## config.mk

```make
export PLATFORM = ihp-sg13g2
export DESIGN_NAME = f_fetch_unit
export DESIGN_NICKNAME = d
export VERILOG_FILES = /design/src/rtl/f_fetch_unit_pkg.sv /design/src/rtl/f_fetch_unit_npc_sel.sv /design/src/rtl/f_fetch_unit.sv
export SDC_FILE = /design/constraint.sdc
export NUM_CORES = 1
export LEC_CHECK = 0
export ABC_AREA = 1
export ABC_CLOCK_PERIOD_IN_PS = 6300
export BUFFER_PORTS_ARGS = -buffer_cell sg13g2_buf_4
export CELL_PAD_IN_SITES_DETAIL_PLACEMENT = 0
export CELL_PAD_IN_SITES_GLOBAL_PLACEMENT = 1
export CORE_UTILIZATION = 39
export CTS_CLUSTER_DIAMETER = 100
export DETAILED_ROUTE_END_ITERATION = 16
export PLACE_DENSITY_LB_ADDON = 0.12
export SLEW_MARGIN = 0
export SYNTH_ARGS = -nofsm -noshare
export SYNTH_HDL_FRONTEND = slang
export SYNTH_SLANG_ARGS = --single-unit
```

## constraint.sdc

```tcl
create_clock -name clk -period 6.3 [get_ports clk]
set_input_delay 1.89 -clock clk [delete_from_list [all_inputs] [get_ports clk]]
set_output_delay 1.89 -clock clk [all_outputs]
set_load 0.05 [all_outputs]
```

## src/rtl/f_fetch_unit_pkg.sv

```systemverilog
// -----------------------------------------------------------------------------
// f_fetch_unit_pkg
// Shared definitions for the fetch stage, CP0 and the pipeline registers:
// address map constants, exception codes and the fetch-state encoding.
// -----------------------------------------------------------------------------
package f_fetch_unit_pkg;

  localparam logic [31:0] PC_RESET  = 32'h0000_3000;
  localparam logic [31:0] EXC_ENTRY = 32'h0000_4180;
  localparam logic [31:0] IMEM_LO   = 32'h0000_3000;
  localparam logic [31:0] IMEM_HI   = 32'h0000_6FFF;

  localparam logic [4:0] EXC_NONE = 5'd31;
  localparam logic [4:0] EXC_ADEL = 5'd4;

  // RUN: fetching normally. PEND: a redirect arrived while frozen and waits
  // in pend_pc for the first unfrozen edge.
  typedef enum logic [0:0] {
    RUN  = 1'b0,
    PEND = 1'b1
  } fetch_state_t;

  // A fetch address is illegal if misaligned or outside instruction memory.
  function automatic logic is_fetch_adel(input logic [31:0] pc);
    return (pc[1:0] != 2'b00) || (pc < IMEM_LO) || (pc > IMEM_HI);
  endfunction

endpackage

```

## src/rtl/f_fetch_unit_npc_sel.sv

```systemverilog
// -----------------------------------------------------------------------------
// f_npc_sel
// Purely combinational next-PC priority mux for the fetch stage.
// Ports:
//   i_state          current fetch state (RUN / PEND)
//   i_pc             current PC
//   i_pend_pc        buffered redirect target (valid in PEND)
//   i_pend_is_eret   buffered redirect came from an eret
//   i_exc_req        exception entry request
//   i_eret_req/i_epc eret request and return address
//   i_br_taken/i_br_target  taken branch/jump and its target
//   o_next_pc        PC to load on an unfrozen edge
//   o_pend_pc        value to buffer on a frozen edge with a redirect
//   o_pend_is_eret   whether the buffered value is an eret return address
// -----------------------------------------------------------------------------
module f_npc_sel
  import f_fetch_unit_pkg::*;
(
  input  fetch_state_t i_state,
  input  logic [31:0]  i_pc,
  input  logic [31:0]  i_pend_pc,
  input  logic         i_pend_is_eret,
  input  logic         i_exc_req,
  input  logic         i_eret_req,
  input  logic [31:0]  i_epc,
  input  logic         i_br_taken,
  input  logic [31:0]  i_br_target,
  output logic [31:0]  o_next_pc,
  output logic [31:0]  o_pend_pc,
  output logic         o_pend_is_eret
);

  logic w_pend_active;
  assign w_pend_active = (i_state == PEND);

  // A live redirect this cycle always beats a buffered one.
  always_comb begin
    // NOTE: every output of a combinational block gets a default first so no
    // path leaves it unassigned, which would infer a latch.
    o_next_pc = i_pc + 32'd4;
    if (i_exc_req)          o_next_pc = EXC_ENTRY;
    else if (i_eret_req)    o_next_pc = i_epc;
    else if (i_br_taken)    o_next_pc = i_br_target;
    else if (w_pend_active) o_next_pc = i_pend_pc;
  end

  // Capture value while frozen. A branch may replace a buffered branch, but a
  // buffered eret return address is never displaced by a branch.
  always_comb begin
    o_pend_pc      = i_pend_pc;
    o_pend_is_eret = i_pend_is_eret;
    if (i_eret_req) begin
      o_pend_pc      = i_epc;
      o_pend_is_eret = 1'b1;
    end else if (i_br_taken && !(w_pend_active && i_pend_is_eret)) begin
      o_pend_pc      = i_br_target;
      o_pend_is_eret = 1'b0;
    end
  end

endmodule

```

## src/rtl/f_fetch_unit.sv

```systemverilog
// -----------------------------------------------------------------------------
// f_fetch_unit
// Instruction-fetch stage of the 5-stage MIPS pipeline. Holds the PC, drives
// instruction memory, selects the next PC and produces the F bundle that the
// IF/ID register captures on the same edge that advances the PC.
// Ports:
//   clk, reset (async, active-high)
//   freeze                 hazard stall, PC holds
//   br_taken, br_target    D-stage taken branch/jump
//   d_is_jump              D holds a branch/jump: F instruction is a delay slot
//   exc_req                exception entry (overrides freeze)
//   eret_req, epc          exception return
//   imem_addr, imem_rdata  instruction memory (combinational read)
//   out_instr, out_pc, out_delay, out_exc_code   F bundle (31 = no exception)
// Configuration:
//   ERET_SQUASH_EN  when defined, the bundle fetched alongside an unfrozen eret
//                   is nullified (eret has no delay slot).
// -----------------------------------------------------------------------------
module f_fetch_unit
  import f_fetch_unit_pkg::*;
(
  input  logic        clk,
  input  logic        reset,
  input  logic        freeze,
  input  logic        br_taken,
  input  logic [31:0] br_target,
  input  logic        d_is_jump,
  input  logic        exc_req,
  input  logic        eret_req,
  input  logic [31:0] epc,
  output logic [31:0] imem_addr,
  input  logic [31:0] imem_rdata,
  output logic [31:0] out_instr,
  output logic [31:0] out_pc,
  output logic        out_delay,
  output logic [4:0]  out_exc_code
);

  fetch_state_t r_state;
  logic [31:0]  r_pc;
  logic [31:0]  r_pend_pc;
  logic         r_pend_is_eret;

  logic [31:0]  w_next_pc;
  logic [31:0]  w_pend_pc;
  logic         w_pend_is_eret;
  logic         w_adel;

  f_npc_sel u_npc_sel (
    .i_state        (r_state),
    .i_pc           (r_pc),
    .i_pend_pc      (r_pend_pc),
    .i_pend_is_eret (r_pend_is_eret),
    .i_exc_req      (exc_req),
    .i_eret_req     (eret_req),
    .i_epc          (epc),
    .i_br_taken     (br_taken),
    .i_br_target    (br_target),
    .o_next_pc      (w_next_pc),
    .o_pend_pc      (w_pend_pc),
    .o_pend_is_eret (w_pend_is_eret)
  );

  always_ff @(posedge clk or posedge reset) begin
    if (reset) begin
      r_pc           <= PC_RESET;
      r_state        <= RUN;
      r_pend_pc      <= '0;
      r_pend_is_eret <= 1'b0;
    end else if (exc_req) begin
      // Exception entry ignores freeze and drops anything buffered.
      // NOTE: state registers use non-blocking assignments so every flop
      // samples pre-edge values regardless of statement order.
      r_pc           <= EXC_ENTRY;
      r_state        <= RUN;
      r_pend_pc      <= '0;
      r_pend_is_eret <= 1'b0;
    end else if (freeze) begin
      if (eret_req || br_taken) begin
        r_pend_pc      <= w_pend_pc;
        r_pend_is_eret <= w_pend_is_eret;
        r_state        <= PEND;
      end
    end else begin
      r_pc           <= w_next_pc;
      r_state        <= RUN;
      r_pend_pc      <= '0;
      r_pend_is_eret <= 1'b0;
    end
  end

  assign imem_addr = r_pc;
  assign out_pc    = r_pc;
  assign w_adel    = is_fetch_adel(r_pc);

  always_comb begin
    out_instr    = w_adel ? 32'd0 : imem_rdata;
    out_exc_code = w_adel ? EXC_ADEL : EXC_NONE;
    out_delay    = d_is_jump && !reset;
`ifdef ERET_SQUASH_EN
    if (eret_req && !freeze) begin
      out_instr    = 32'd0;
      out_exc_code = EXC_NONE;
      out_delay    = 1'b0;
    end
`endif
  end

endmodule
```

## ihp-sg13g2_excerpts/config.mk

```make
# Excerpt of ihp-sg13g2/config.mk
# The design's config.mk overrides what is set with ?=.
export DONT_USE_CELLS += \
sg13g2_lgcp_1 \
sg13g2_sighold \
sg13g2_slgcp_1 \
sg13g2_dfrbp_2
export MIN_ROUTING_LAYER    ?= Metal2
export MAX_ROUTING_LAYER    ?= Metal5
```

## ihp-sg13g2_excerpts/tech.lef

```lef
# Excerpt of ihp-sg13g2/lef/sg13g2_tech.lef
LAYER Metal1
  TYPE ROUTING ;
  DIRECTION HORIZONTAL ;
  PITCH 0.42 ;
  WIDTH 0.16 ;
END Metal1
LAYER Metal2
  TYPE ROUTING ;
  DIRECTION VERTICAL ;
  PITCH 0.48 ;
  WIDTH 0.20 ;
END Metal2
LAYER Metal3
  TYPE ROUTING ;
  DIRECTION HORIZONTAL ;
  PITCH 0.42 ;
  WIDTH 0.20 ;
END Metal3
LAYER Metal4
  TYPE ROUTING ;
  DIRECTION VERTICAL ;
  PITCH 0.48 ;
  WIDTH 0.20 ;
END Metal4
LAYER Metal5
  TYPE ROUTING ;
  DIRECTION HORIZONTAL ;
  PITCH 0.42 ;
  WIDTH 0.20 ;
END Metal5
# Excerpt of ihp-sg13g2/lef/sg13g2_stdcell.lef
SITE CoreSite
  CLASS CORE ;
  SIZE 0.48 BY 3.78 ;
END CoreSite
```

## ihp-sg13g2_excerpts/setRC.tcl

```tcl
# Excerpt of ihp-sg13g2/setRC.tcl
# kohm/um and pF/um, for estimates until the routed wires are extracted.
set_layer_rc -layer Metal2 -resistance 2.53519E-03 -capacitance 1.69121E-04
set_layer_rc -layer Metal3 -resistance 1.54329E-03 -capacitance 1.82832E-04
set_layer_rc -layer Metal4 -resistance 6.31424E-04 -capacitance 1.66454E-04
set_layer_rc -layer Metal5 -resistance 6.84051E-04 -capacitance 8.57431E-05
set_wire_rc -signal -resistance 2.07259E-03 -capacitance 1.73072E-04
set_wire_rc -clock -resistance 2.48603E-03 -capacitance 1.44812E-04
```

## ihp-sg13g2_excerpts/cells.lib

```liberty
/* Excerpt of the cell library that the flow read, with its values unchanged. It holds, for a
   selection of cell families, the type with the most total area after synthesis (run 1). Some cells
   of the worst setup path after synthesis (run 1) are included. Some of that path's arcs have their
   delay table, with only the index points near the path's slews and loads. Everything else is left
   out. */
/* ihp-sg13g2/lib/sg13g2_stdcell_typ_1p20V_25C.lib */
library (sg13g2_stdcell_typ_1p20V_25C) {
  delay_model : table_lookup;
  capacitive_load_unit (1,pf);
  leakage_power_unit : "1pW";
  time_unit : "1ns";
  voltage_unit : "1V";
  nom_temperature : 25;
  nom_voltage : 1.2;
  operating_conditions (sg13g2_stdcell_typ_1p20V_25C) {
    process : 1;
    temperature : 25;
    voltage : 1.2;
  }
  lu_table_template (TIMING_DELAY_7x7ds1) {
    variable_1 : input_net_transition;
    variable_2 : total_output_net_capacitance;
  }
  cell (sg13g2_dfrbpq_1) {
    area : 48.9888;
    cell_leakage_power : 510.516;
    pin (Q) {
      direction : "output";
      function : "IQ";
    }
    pin (CLK) {
      direction : "input";
      capacitance : 0.00276968;
    }
    pin (D) {
      direction : "input";
      capacitance : 0.00141962;
    }
    pin (RESET_B) {
      direction : "input";
      capacitance : 0.00508666;
    }
    ff (IQ,IQN) {
      clear : "RESET_B'";
      clocked_on : "CLK";
      next_state : "D";
    }
  }
  cell (sg13g2_nand2_1) {
    area : 7.2576;
    cell_leakage_power : 81.2456;
    pin (Y) {
      direction : "output";
      function : "!(A*B)";
    }
    pin (A) {
      direction : "input";
      capacitance : 0.00288593;
    }
    pin (B) {
      direction : "input";
      capacitance : 0.00297812;
    }
  }
  cell (sg13g2_nor2b_1) {
    area : 9.072;
    pin (Y) {
      direction : "output";
      function : "!(A+!B_N)";
      timing () {
        related_pin : "B_N";
        timing_sense : positive_unate;
        timing_type : combinational;
        cell_rise (TIMING_DELAY_7x7ds1) {
          index_1 ("0.0186, 0.0966, 0.174");
          index_2 ("0.039, 0.0648");
          values ( \
            "0.292994, 0.441362", \
            "0.327056, 0.475574", \
            "0.348764, 0.49739" \
          );
        }
      }
    }
    pin (A) {
      direction : "input";
      capacitance : 0.00292348;
    }
    pin (B_N) {
      direction : "input";
      capacitance : 0.00226593;
    }
  }
  cell (sg13g2_o21ai_1) {
    area : 9.072;
    cell_leakage_power : 126.64;
    pin (Y) {
      direction : "output";
      function : "!((A1+A2)*B1)";
    }
    pin (A1) {
      direction : "input";
      capacitance : 0.00337155;
    }
    pin (A2) {
      direction : "input";
      capacitance : 0.0033406;
    }
    pin (B1) {
      direction : "input";
      capacitance : 0.00320963;
    }
  }
}
```

* Yosys cells after proc, flatten, opt, wreduce, memory -nomap -nowiden
Index checks and enable logic that the tools add are counted.
Storage, ports and cells: output and inout bits 102, word-level logic and storage cells 40, flip-flop bits (word level) 66, input bits 103
Operators by class: reduce and logical (&&, ||, !) cells 10, mux-type cells 20, add/subtract/negate cells 1, eq/ne operators 3, magnitude comparators 2
Operator list (number):
- two-way mux 32 bit | 11
- adder 32 x 3 -> 32 bit, second input constant | 1
- greater-than comparator 32 x 15 -> 1 bit, second input constant | 1
- less-than comparator 32 x 14 -> 1 bit, second input constant | 1
- two-way mux 1 bit | 8
- two-way mux 5 bit | 1
- != test 4 x 1 -> 1 bit, second input constant | 1
- logical AND 1 bit | 3
- logical OR 1 bit | 3
- != test 3 x 1 -> 1 bit, second input constant | 1
- zero test 1 bit | 2
- != test 2 x 1 -> 1 bit, second input constant | 1
- AND reduction 2 bit | 1
- nonzero test 2 bit | 1

* Logic depth before layout (Yosys ltp)
Gate-level depths: netlist (run 1).
depth in word-level cells 8, mapped depth 16, mapped depth without buffers 16

* Modules after synthesis
From an unflattened synthesis (run 1), not the netlist that was laid out.
Second synthesis, totals: cell total of the unflattened synthesis 867, area total of the unflattened synthesis 9803.2 um^2
Modules (own cells, without submodules):
- f_fetch_unit | times used 1, cells an instance 417, seq. area each 3233.3 um^2, area an instance 6036.5 um^2
- f_npc_sel | times used 1, cells an instance 450, seq. area each 0.0 um^2, area an instance 3766.7 um^2

* Worst setup path after synthesis (run 1)
No wires, ideal clock.
path kind in2out, start point input d_is_jump, end point output out_delay, data required time 4.410 ns, stages 1, slack 2.172 ns, arrival 2.238 ns, cells stage by stage nor2b_1
On the way: longest elaborated chain between the ends 1
RTL lines:
- start, declared | line f_fetch_unit.sv:27 | input logic d_is_jump,
- logical AND 1 bit | line f_fetch_unit.sv:99 | out_delay = d_is_jump && !reset;
- end, declared | line f_fetch_unit.sv:35 | output logic out_delay,
No other way between the ends.

* Worst setup path in the final report (run 1)
start point register r_pc[29] (netlist: imem_addr[29]), end point output out_instr[30]
On the way: longest elaborated chain between the ends 4, elaborated cells on any way between the ends 5
RTL lines:
- start, declared | line f_fetch_unit.sv:40 | logic [31:0] r_pc;
- start signal, assigned | line f_fetch_unit.sv:85 | r_pc <= w_next_pc;
- less-than comparator 32 x 14 -> 1 bit | line f_fetch_unit_pkg.sv:25 | return (pc[1:0] != 2'b00) || (pc < IMEM_LO) || (pc > IMEM_HI);
- logical OR 1 bit | line f_fetch_unit_pkg.sv:25
- logical OR 1 bit * | line f_fetch_unit_pkg.sv:25
- two-way mux 32 bit * | line f_fetch_unit.sv:97 | out_instr = w_adel ? 32'd0 : imem_rdata;
- end, declared | line f_fetch_unit.sv:33 | output logic [31:0] out_instr,
Every way passes the cells marked *; elsewhere a longest branch is shown, timed or not.

* Cells and area after synthesis (run 1), for the excerpt's cell types
Instances and area:
- dfrbpq_1 | number 66, area 3233.3 um^2
- o21ai_1 | number 82, area 743.9 um^2
- nand2_1 | number 73, area 529.8 um^2
- nor2b_1 | number 34, area 308.4 um^2
- other types (21) | number 331, area 2860.9 um^2
- total | number 586, area 7676.3 um^2

* Slew, load and delay along the worst setup path after synthesis (run 1)
No wires, ideal clock.
Start of the path: path kind in2out, arrival at the input port 1.8900 ns
Arcs:
- nor2b_1 | arc B_N -> Y, edge in and out rise -> rise, input slew 0.0000 ns, load capacitance 0.0500 pF, cell delay 0.3481 ns
End of the path: arrival 2.2381 ns, data required time 4.4100 ns, slack 2.1719 ns

==> qor.yml, run 1 <==
timing:
  min_period_ns: 4.11
  fmax_mhz: 243
  rsz0062_at_grt: "false"
  hold_viol: 0
  worstMarginPinSlew_ns: 0.350
  slew_headroom_pct: 86.1
  skew_ns: 0.00634
  slew_violations: 0
  tns_ns: 0
  fin_ws_ns: 2.19
  drv_fanout: 1
  setup_viol: 0
  period_share_pct: 65.2
flow_run:
  cap_violations: 0
min_path:
  hold_depth: 2
  hp-class: "register to register"
  hold_path_end: "r_pend_pc[25]"
  worstHoldStart: "r_pend_pc[25]"
cts:
  cts.repair.resized: 0
  cts-root-buf: "buf_8"
  clock_path_buffers: 2
  cts_setup_buffers: 0
  cts_sinks: 66
  cts_tree: "done"
  path_clk_slew_ns: 0.03
  postCtsHoldBufs: 0
  clk_latency_ns: 0.30
  htreeDepth: 4
  cts_buffers: 17
global_route:
  grt_pass1_wl_mm: 33.9
  grt-ovfl-total: 0
  grt.total_usage_pct: 9.83
  grt_max_degree: 17
  grt_pass1_vias: 4734
  antenna_found_initial: 0
routing:
  post-route-drc-count: 0
  postRouteWirelength_mm: 22.1
  route.metal3.wl_mm: 10.7
  antenna_left: 0
  metal2_length_mm: 11.1
  wire_per_inst_um: 27.6
  via_count: 4499
  wl_metal4_um: 258
  vias_per_cell: 5.62
  first_pass_iters: 4
  drtIter0Drc: 170
  highest-signal-layer: "Metal5"
yosys:
  synthMostInstantiatedCell: "inv_1"
  synth_area_leaders: "dfrbpq_1 42%, o21ai_1 9.7%, nand2_1 6.9%"
  synth.avg_cell_area_um2: 13.1
  synth_ff_type: "dfrbpq_1"
  yosysTopAreaCell: "dfrbpq_1"
  synth.distinct_cells: 25
  synth_commonest_cells: "86 x inv_1, 82 x o21ai_1, 73 x nand2_1, 66 x buf_1, 66 x dfrbpq_1"
  synth_fp_nets: 689
  syn_area_mm2: 0.00768
  synth-seq-cells: 66
  syn_inst: 586
  synth-seq-area-share_pct: 42.1
  ys_warn_count: 1
  synth_top_area_share_pct: 42.1
run_status:
  status: "finished with violations"
  violations: "fanout limit"
setup_path:
  r2r_end: "imem_addr[31]"
  rr_worst_depth: 16
  timing.rr.start: "imem_addr[2]"
  cp.required_ns: 4.41
  setup.worst_path.class: "register to output port"
  startpoint_type: "register"
  crit_path_end_kind: "output port"
  r2r_slack_ns: 3.45
  cp.arrival_ns: 2.22
  cp_max_fo: 8
die:
  row_count: 36
  design.die.area_mm2: 0.0307
  num_tap_cells: 0
  die_x_um: 175
  initial_core_util_pct: 40.4
  die_h_um: 175
  boundaryPins: 205
  coreArea_mm2: 0.0190
layout:
  fin_util_pct: 59.5
  diodes: 0
  layout-drive-gt1-share_pct: 28.6
  synthToLayoutAreaGrowth_pct: 47.2
  final_nets: 892
pwr:
  p_switching_uw: 308
  leakage_nw: 579
  netSwitchingFraction_pct: 22.3
  ir_drop_v: 0.00171
  p_clk_share_pct: 39.4
  intPower_mw: 1.08
  powerDensity_mw_per_mm2: 122
  pwr-share-comb_pct: 16.6
  share_seq_of_total_power_pct: 44.0
placement:
  gp_congestion: 0.543
  dp_hpwl_mm: 18.3
  pre_cts_ws_ns: 2.19
  portBuffers: 203
-- cell usage in the layout, fill, tap and decap left out, types with 18 or more instances in the layout --
cell,n
buf_1,48
nand2_1,73
a21o_1,18
a21oi_1,31
nor2_1,20
nand3_1,33
dfrbpq_1,66
nor2b_1,34
o21ai_1,82
buf_4,203
inv_1,100
-- flip-flops by register name, summed over array words and instances (netlist names) --
register,count
r_pend_is_eret,1
imem_addr,32
r_pend_pc,32
r_state,1
-- layer usage --
layer / GRT usage [%] / up-vias
Metal1: - / 2370
Metal3: 16.8 / 62
Metal2: 23.2 / 2063
Metal4: 0 / 4
Metal5: 0 / -
-- worst max path at each step --
stage,startpoint,to,slack [ns],cells after the start
finish,imem_addr[29],out_instr[30],2.19,11
global route,imem_addr[29],out_instr[26],1.94,11
CTS,imem_addr[29],out_instr[26],2.18,11
detailed placement,imem_rdata[26],out_instr[26],2.19,3
global placement,imem_rdata[6],out_instr[6],2.21,3
floorplan,d_is_jump,out_delay,2.17,1
-- critical path, stage by stage (launching register included) --
cell and delay, ns:
dfrbpq_1 0.22, inv_1 0.08, nand4_1 0.14, nor3_1 0.26
nand3_1 0.13, nor2_1 0.21, inv_1 0.17, buf_1 0.16
buf_1 0.15, buf_1 0.16, nor2b_1 0.10, buf_4 0.15
-- cells by family after synthesis --
group,after synthesis,synth area share (%)
and+or+nand+nor,201,22.6
AOI/OAI and AO/OA,154,20.2
buffers and inverters,153,12.5
DFF,66,42.1
muxes,7,1.65
xor gates and xnor gates,4,0.756
other,1,0.0945
-- per-stage QoR --
stage / power (mW) / hold slack [ns] / std cells / cell area (um^2)
2_1_floorplan: 0.743 / 0.267 / 586 / 7680
3_3_place_gp: 0.842 / 0.279 / 770 / 10500
3_5_place_dp: 0.844 / 0.281 / 770 / 10500
4_1_cts: 1.39 / 0.291 / 801 / 11300
5_1_grt: 1.43 / 0.305 / 801 / 11300
6_report: 1.38 / 0.287 / 801 / 11300
-- power by group through the flow --
stage / Combinational (mW) / Sequential (mW) / Clock, mW
floorplan: 0.112 / 0.631 / 0
global placement: 0.229 / 0.613 / 0
detailed placement: 0.230 / 0.614 / 0
CTS: 0.232 / 0.609 / 0.550
global route: 0.246 / 0.612 / 0.570
finish: 0.230 / 0.609 / 0.545
-- area by class of cell --
cell class | instances | area (um^2)
timing repair buffer | 251 | 3290
inverter | 86 | 468
tie | 1 | 7.26
clock inverter | 14 | 76.2
sequential | 66 | 3230
multi-input combinational | 366 | 3470
clock buffer | 17 | 749
fill | 1025 | 7700
(Power assumes the default switching activity.)
==> inputs of run 2 (changes only) <==
--- a/config.mk
+++ b/config.mk
@@ -5,12 +5,12 @@
 export SDC_FILE = /design/constraint.sdc
 export NUM_CORES = 1
 export LEC_CHECK = 0
-export ABC_AREA = 1
-export ABC_CLOCK_PERIOD_IN_PS = 6300
+export ABC_AREA = 0
+export ABC_CLOCK_PERIOD_IN_PS = 3300
 export BUFFER_PORTS_ARGS = -buffer_cell sg13g2_buf_4
 export CELL_PAD_IN_SITES_DETAIL_PLACEMENT = 0
 export CELL_PAD_IN_SITES_GLOBAL_PLACEMENT = 1
-export CORE_UTILIZATION = 39
+export CORE_UTILIZATION = 34
 export CTS_CLUSTER_DIAMETER = 100
 export DETAILED_ROUTE_END_ITERATION = 16
 export PLACE_DENSITY_LB_ADDON = 0.12
==> constraint.sdc (replaced) <==
create_clock -name clk -period 3.3 [get_ports clk]
set_input_delay 0.99 -clock clk [delete_from_list [all_inputs] [get_ports clk]]
set_output_delay 0.99 -clock clk [all_outputs]
set_load 0.05 [all_outputs]
==> qor.yml, run 2 <==
global_route:
  grt_pass1_wl_mm: 40.2
  antenna_found_initial: 0
  busiest_layer: "Metal2"
  grt-ovfl-total: 0
  use_metal4_pct: 0.0964
  grt_pass1_vias: 5351
  grtUsagemetal2_pct: 22.7
  use_metal3_pct: 16.9
  grt_max_degree: 17
  grt.total_usage_pct: 9.79
die:
  design.die.area_mm2: 0.0370
  row_count: 41
  num_tap_cells: 0
  boundaryPins: 205
  initial_core_util_pct: 34.6
  die_h_um: 192
  die_x_um: 192
  coreArea_mm2: 0.0243
yosys:
  synth.distinct_cells: 37
  ys_warn_count: 1
  synth-seq-cells: 66
  synth.avg_cell_area_um2: 13.4
  syn_area_mm2: 0.00842
  synth_fp_nets: 730
  synth_ff_type: "dfrbpq_1"
  syn_inst: 627
  synthMostInstantiatedCell: "o21ai_1"
  synth_area_leaders: "dfrbpq_1 38%, o21ai_1 10%, nand2_1 5.0%"
  synth-seq-area-share_pct: 38.4
  synth_top_area_share_pct: 38.4
  synth_commonest_cells: "93 x o21ai_1, 66 x dfrbpq_1, 58 x nand2_1, 57 x buf_1, 39 x and2_1"
  yosysTopAreaCell: "dfrbpq_1"
setup_path:
  r2r_end: "imem_addr[31]"
  cp.arrival_ns: 1.83
  critPathLaunch: "imem_addr[15]"
  startpoint_type: "register"
  rr_worst_depth: 5
  cp_cell_sequence: "nor4_1, nand2_1, nor4_1, and4_1, buf_1, buf_1, and2_1, buf_4"
  max_stage_delay_ns: 0.28
  r2r_slack_ns: 1.69
  slowest_stage: "and4_1"
  path_buf_inv: 3
  timing.rr.start: "imem_addr[9]"
  setup.worst_path.class: "register to output port"
  crit_path_end_kind: "output port"
  cp.required_ns: 2.31
  cp_max_fo: 8
  crit_family: "simple AND/OR/NAND/NOR gates"
layout:
  finalInstanceArea_mm2: 0.0118
  final_common_cell: "buf_4"
  final_cell_mix: "203 x buf_4, 93 x o21ai_1, 66 x dfrbpq_1, 59 x buf_1, 58 x nand2_1"
  final_cells: 833
  final_nets: 924
  layout-drive-gt1-share_pct: 27.9
  synthToLayoutAreaGrowth_pct: 40.4
  diodes: 0
pwr:
  ir_drop_v: 0.00308
  finalPower_mw: 2.67
  powerDensity_mw_per_mm2: 226
  leakage_nw: 863
cts:
  htreeDepth: 4
  path_clk_slew_ns: 0.03
  clock_path_buffers: 2
  cts.repair.resized: 0
  clk_latency_ns: 0.30
  postCtsHoldBufs: 0
  cts_setup_buffers: 0
  cts_tree: "done"
  cts-root-buf: "buf_8"
  cts_sinks: 66
  cts_buffers: 17
timing:
  drv_fanout: 1
  period_share_pct: 85.5
  hold_viol: 0
  skew_ns: 0.00788
  slew_headroom_pct: 83.3
  setup_viol: 0
  tns_ns: 0
  fmax_mhz: 354
  rsz0062_at_grt: "false"
  slew_violations: 0
  min_period_ns: 2.82
  worstMarginPinSlew_ns: 0.418
routing:
  route.metal3.wl_mm: 13.0
  antenna_left: 0
  post-route-drc-count: 0
  vias_per_cell: 6.21
  wl_metal4_um: 878
  via_count: 5171
  drtIter0Drc: 291
  wire_per_inst_um: 32.6
  first_pass_iters: 4
  metal2_length_mm: 13.3
  postRouteWirelength_mm: 27.1
flow_run:
  cap_violations: 0
placement:
  dp_hpwl_mm: 22.4
  dp_cells: 802
  portBuffers: 203
  placed_cell_area_mm2: 0.0110
  gp_congestion: 0.541
min_path:
  hold_path_end: "r_pend_pc[10]"
  hp-class: "register to register"
  worstHoldStart: "r_pend_pc[10]"
  hold_depth: 2
run_status:
  status: "finished with violations"
  violations: "fanout limit"
-- run 2: changes by cell type after synthesis, sizes merged, moves of 9 or more --
cell    before  now
a21o        18    5
a221oi      13    4
a22oi       10   26
and2         1   39
and3         0   10
buf         67   87
inv         86   34
nand2       76   61
nor2        21   32
nor2b       34    4
nor3         9   24
nor4         3   20
o21ai       82   93
-- run 2: kinds of logic (layout without fill, tap and decap cells) --
kind of cell / count (synthesis) / count (layout) / synth area share [%]
AOI/OAI and AO/OA: 163 / 163 / 18.6
DFF: 66 / 66 / 38.4
xor gates and xnor gates: 2 / 2 / 0.345
buffers and inverters: 122 / 328 / 11.8
muxes: 7 / 7 / 1.51
other: 1 / 1 / 0.0862
and+or+nand+nor: 266 / 266 / 29.3
-- run 2: tightest hold or removal path, cell delays in order (launching register included) --
cell,delay [ns]
dfrbpq_1,0.17
nand2_1,0.04
o21ai_1,0.04
-- run 2: how the worst max path moves through the flow --
stage	endpoint	slack (ns)	cells past startpoint
after CTS	out_instr[22]	0.45	8
after detailed placement	out_instr[22]	0.79	8
final	out_instr[22]	0.48	8
after floorplan	imem_addr[0]	0.95	1
after global placement	imem_addr[23]	0.84	8
after global routing	out_instr[22]	0.30	8
-- run 2: final cells by class --
type	count	area (um^2)
repair buffers	263	3380
flip-flops and latches	66	3230
inverters	34	185
multi-input cells	438	4190
fillers	1492	12500
tie cells	1	7.26
clock inverters	14	76.2
clock buffers	17	749
-- run 2: power breakdown --
| part | internal, mW | total [mW] | switching (mW) |
|---|---|---|---|
| registers | 1.13 | 1.17 | 0.0356 |
| logic | 0.181 | 0.453 | 0.272 |
| clock network | 0.737 | 1.05 | 0.314 |
-- run 2: through the flow --
step,hold slack (ns),util (%),setup slack [ns]
floorplan,0.261,-,0.948
global placement,0.272,45.2,0.836
detailed placement,0.276,45.2,0.786
CTS,0.284,48.6,0.454
global route,0.291,48.6,0.303
finish,0.280,48.6,0.478
-- run 2: per-layer routing --
metal / up-vias / part of all wire [%]
Metal3: 148 / 48
Metal5: - / 0
Metal1: 2598 / -
Metal2: 2425 / 49
Metal4: 0 / 3.2
==> inputs of run 3 (changes only) <==
--- a/config.mk
+++ b/config.mk
@@ -13,7 +13,7 @@
 export CORE_UTILIZATION = 34
 export CTS_CLUSTER_DIAMETER = 100
 export DETAILED_ROUTE_END_ITERATION = 16
-export PLACE_DENSITY_LB_ADDON = 0.12
+export PLACE_DENSITY = 0.8
 export SLEW_MARGIN = 0
 export SYNTH_ARGS = -nofsm -noshare
 export SYNTH_HDL_FRONTEND = slang
==> qor.yml, run 3 (synthesis results as in run 2) <==
routing:
  via_count: 5245
  first_pass_iters: 4
  wire_per_inst_um: 32.0
  vias_per_cell: 6.33
  antenna_left: 0
  drtIter0Drc: 290
  postRouteWirelength_mm: 26.5
  post-route-drc-count: 0
min_path:
  hp-class: "register to register"
timing:
  drv_fanout: 1
  min_period_ns: 2.87
  fin_ws_ns: 0.432
  tns_ns: 0
  slew_violations: 0
  worstMarginPinSlew_ns: 0.367
  slew_headroom_pct: 85.4
  period_share_pct: 86.9
  setup_viol: 0
  rsz0062_at_grt: "false"
  fmax_mhz: 349
  hold_viol: 0
  skew_ns: 0.00826
flow_run:
  cap_violations: 0
pwr:
  p_clk_share_pct: 39.4
  netSwitchingFraction_pct: 23.3
  share_seq_of_total_power_pct: 43.7
  pwr-share-comb_pct: 16.9
  powerDensity_mw_per_mm2: 227
  ir_drop_v: 0.00317
  leakage_nw: 865
  p_switching_uw: 622
  intPower_mw: 2.05
global_route:
  grt_max_degree: 17
  antenna_found_initial: 0
  grt-ovfl-total: 0
  grt_pass1_vias: 5312
  grt.total_usage_pct: 9.45
  grt_pass1_wl_mm: 39.4
setup_path:
  startpoint_type: "register"
  crit_path_end_kind: "output port"
  setup.worst_path.class: "register to output port"
  cp_cell_sequence: "nor4_1, nand2_1, nor4_1, and4_1, buf_1, buf_1, and2_1, buf_4"
  cp.arrival_ns: 1.88
  cp_max_fo: 8
  max_stage_delay_ns: 0.27
  cp.required_ns: 2.31
  slowest_stage: "and4_1"
layout:
  final_common_cell: "buf_4"
  synthToLayoutAreaGrowth_pct: 40.0
  layout-drive-gt1-share_pct: 27.9
  fillers: 1485
  final_nets: 920
  final_cell_mix: "203 x buf_4, 93 x o21ai_1, 66 x dfrbpq_1, 58 x nand2_1, 56 x buf_1"
  diodes: 0
die:
  boundaryPins: 205
  die_h_um: 192
  num_tap_cells: 0
  die_x_um: 192
  design.die.area_mm2: 0.0370
  row_count: 41
  initial_core_util_pct: 34.6
  coreArea_mm2: 0.0243
run_status:
  status: "finished with violations"
  violations: "fanout limit"
cts:
  clk_latency_ns: 0.30
  cts.repair.resized: 0
  cts-root-buf: "buf_8"
  cts_buffers: 17
  postCtsHoldBufs: 0
  cts_setup_buffers: 0
  cts_sinks: 66
  cts_tree: "done"
  path_clk_slew_ns: 0.03
  htreeDepth: 4
  clock_path_buffers: 2
placement:
  gp_congestion: 0.544
  portBuffers: 203
  dp_hpwl_mm: 21.8
  pre_cts_ws_ns: 0.737
## run 3: cell types whose count changed in the layout (fill, tap and decap cells not counted), sizes merged
| cell | before | now |
|---|---|---|
| buf | 280 | 276 |
## run 3: area by class of cell
class	instances	area, um^2	share of cell area [%]
Multi-Input combinational cell	438	4190	35.5
Sequential cell	66	3230	27.4
Timing Repair Buffer	259	3350	28.4
Inverter	34	185	1.57
Tie cell	1	7.26	0.0615
Clock inverter	14	76.2	0.646
Clock buffer	17	749	6.35
## run 3: worst paths after layout
path | cells after the start | to | startpoint | slack, ns
worst max-delay path | 8 | out_instr[4] | imem_addr[27] | 0.43
worst min-delay path | 2 | r_pend_pc[21] | r_pend_pc[21] | 0.28
worst max register to register | 5 | imem_addr[24] | imem_addr[9] | 1.62
worst min register to register | 2 | r_pend_pc[21] | r_pend_pc[21] | 0.28
max in group asynchronous | 5 | imem_addr[27] | reset | 1.50
min in group asynchronous | 2 | r_pend_pc[30] | reset | 1.05
## run 3: stage by stage
stage	utilization [%]	cell area [um^2]	hold WS, ns	power [mW]	std cells
after CTS	48.5	11800	0.284	2.68	829
after global routing	48.5	11800	0.298	2.75	829
after global placement	45.1	11000	0.272	1.63	798
after floorplan	-	8420	0.261	1.43	627
after detailed placement	45.1	11000	0.276	1.63	798
final	48.5	11800	0.282	2.67	829
## run 3: critical path, delay by kind of cell (launching register included)
family / cells / cell delay (ns)
buffers and inverters: 3 / 0.46
and+or+nand+nor: 5 / 0.86
DFF: 1 / 0.25
## run 3: metal layers
layer / up-vias / global-route usage [%] / routed length [um]
Metal1: 2595 / - / -
Metal2: 2483 / 21.8 / 12100
Metal3: 159 / 16.4 / 13300
Metal4: 8 / 0.0241 / 1030
Metal5: - / 0 / 33
## run 3: power groups by stage
stage,logic (mW),clock network (mW),registers (mW)
global route,0.483,1.09,1.17
finish,0.452,1.05,1.17
floorplan,0.227,0,1.21
detailed placement,0.452,0,1.18
global placement,0.450,0,1.17
CTS,0.454,1.06,1.17
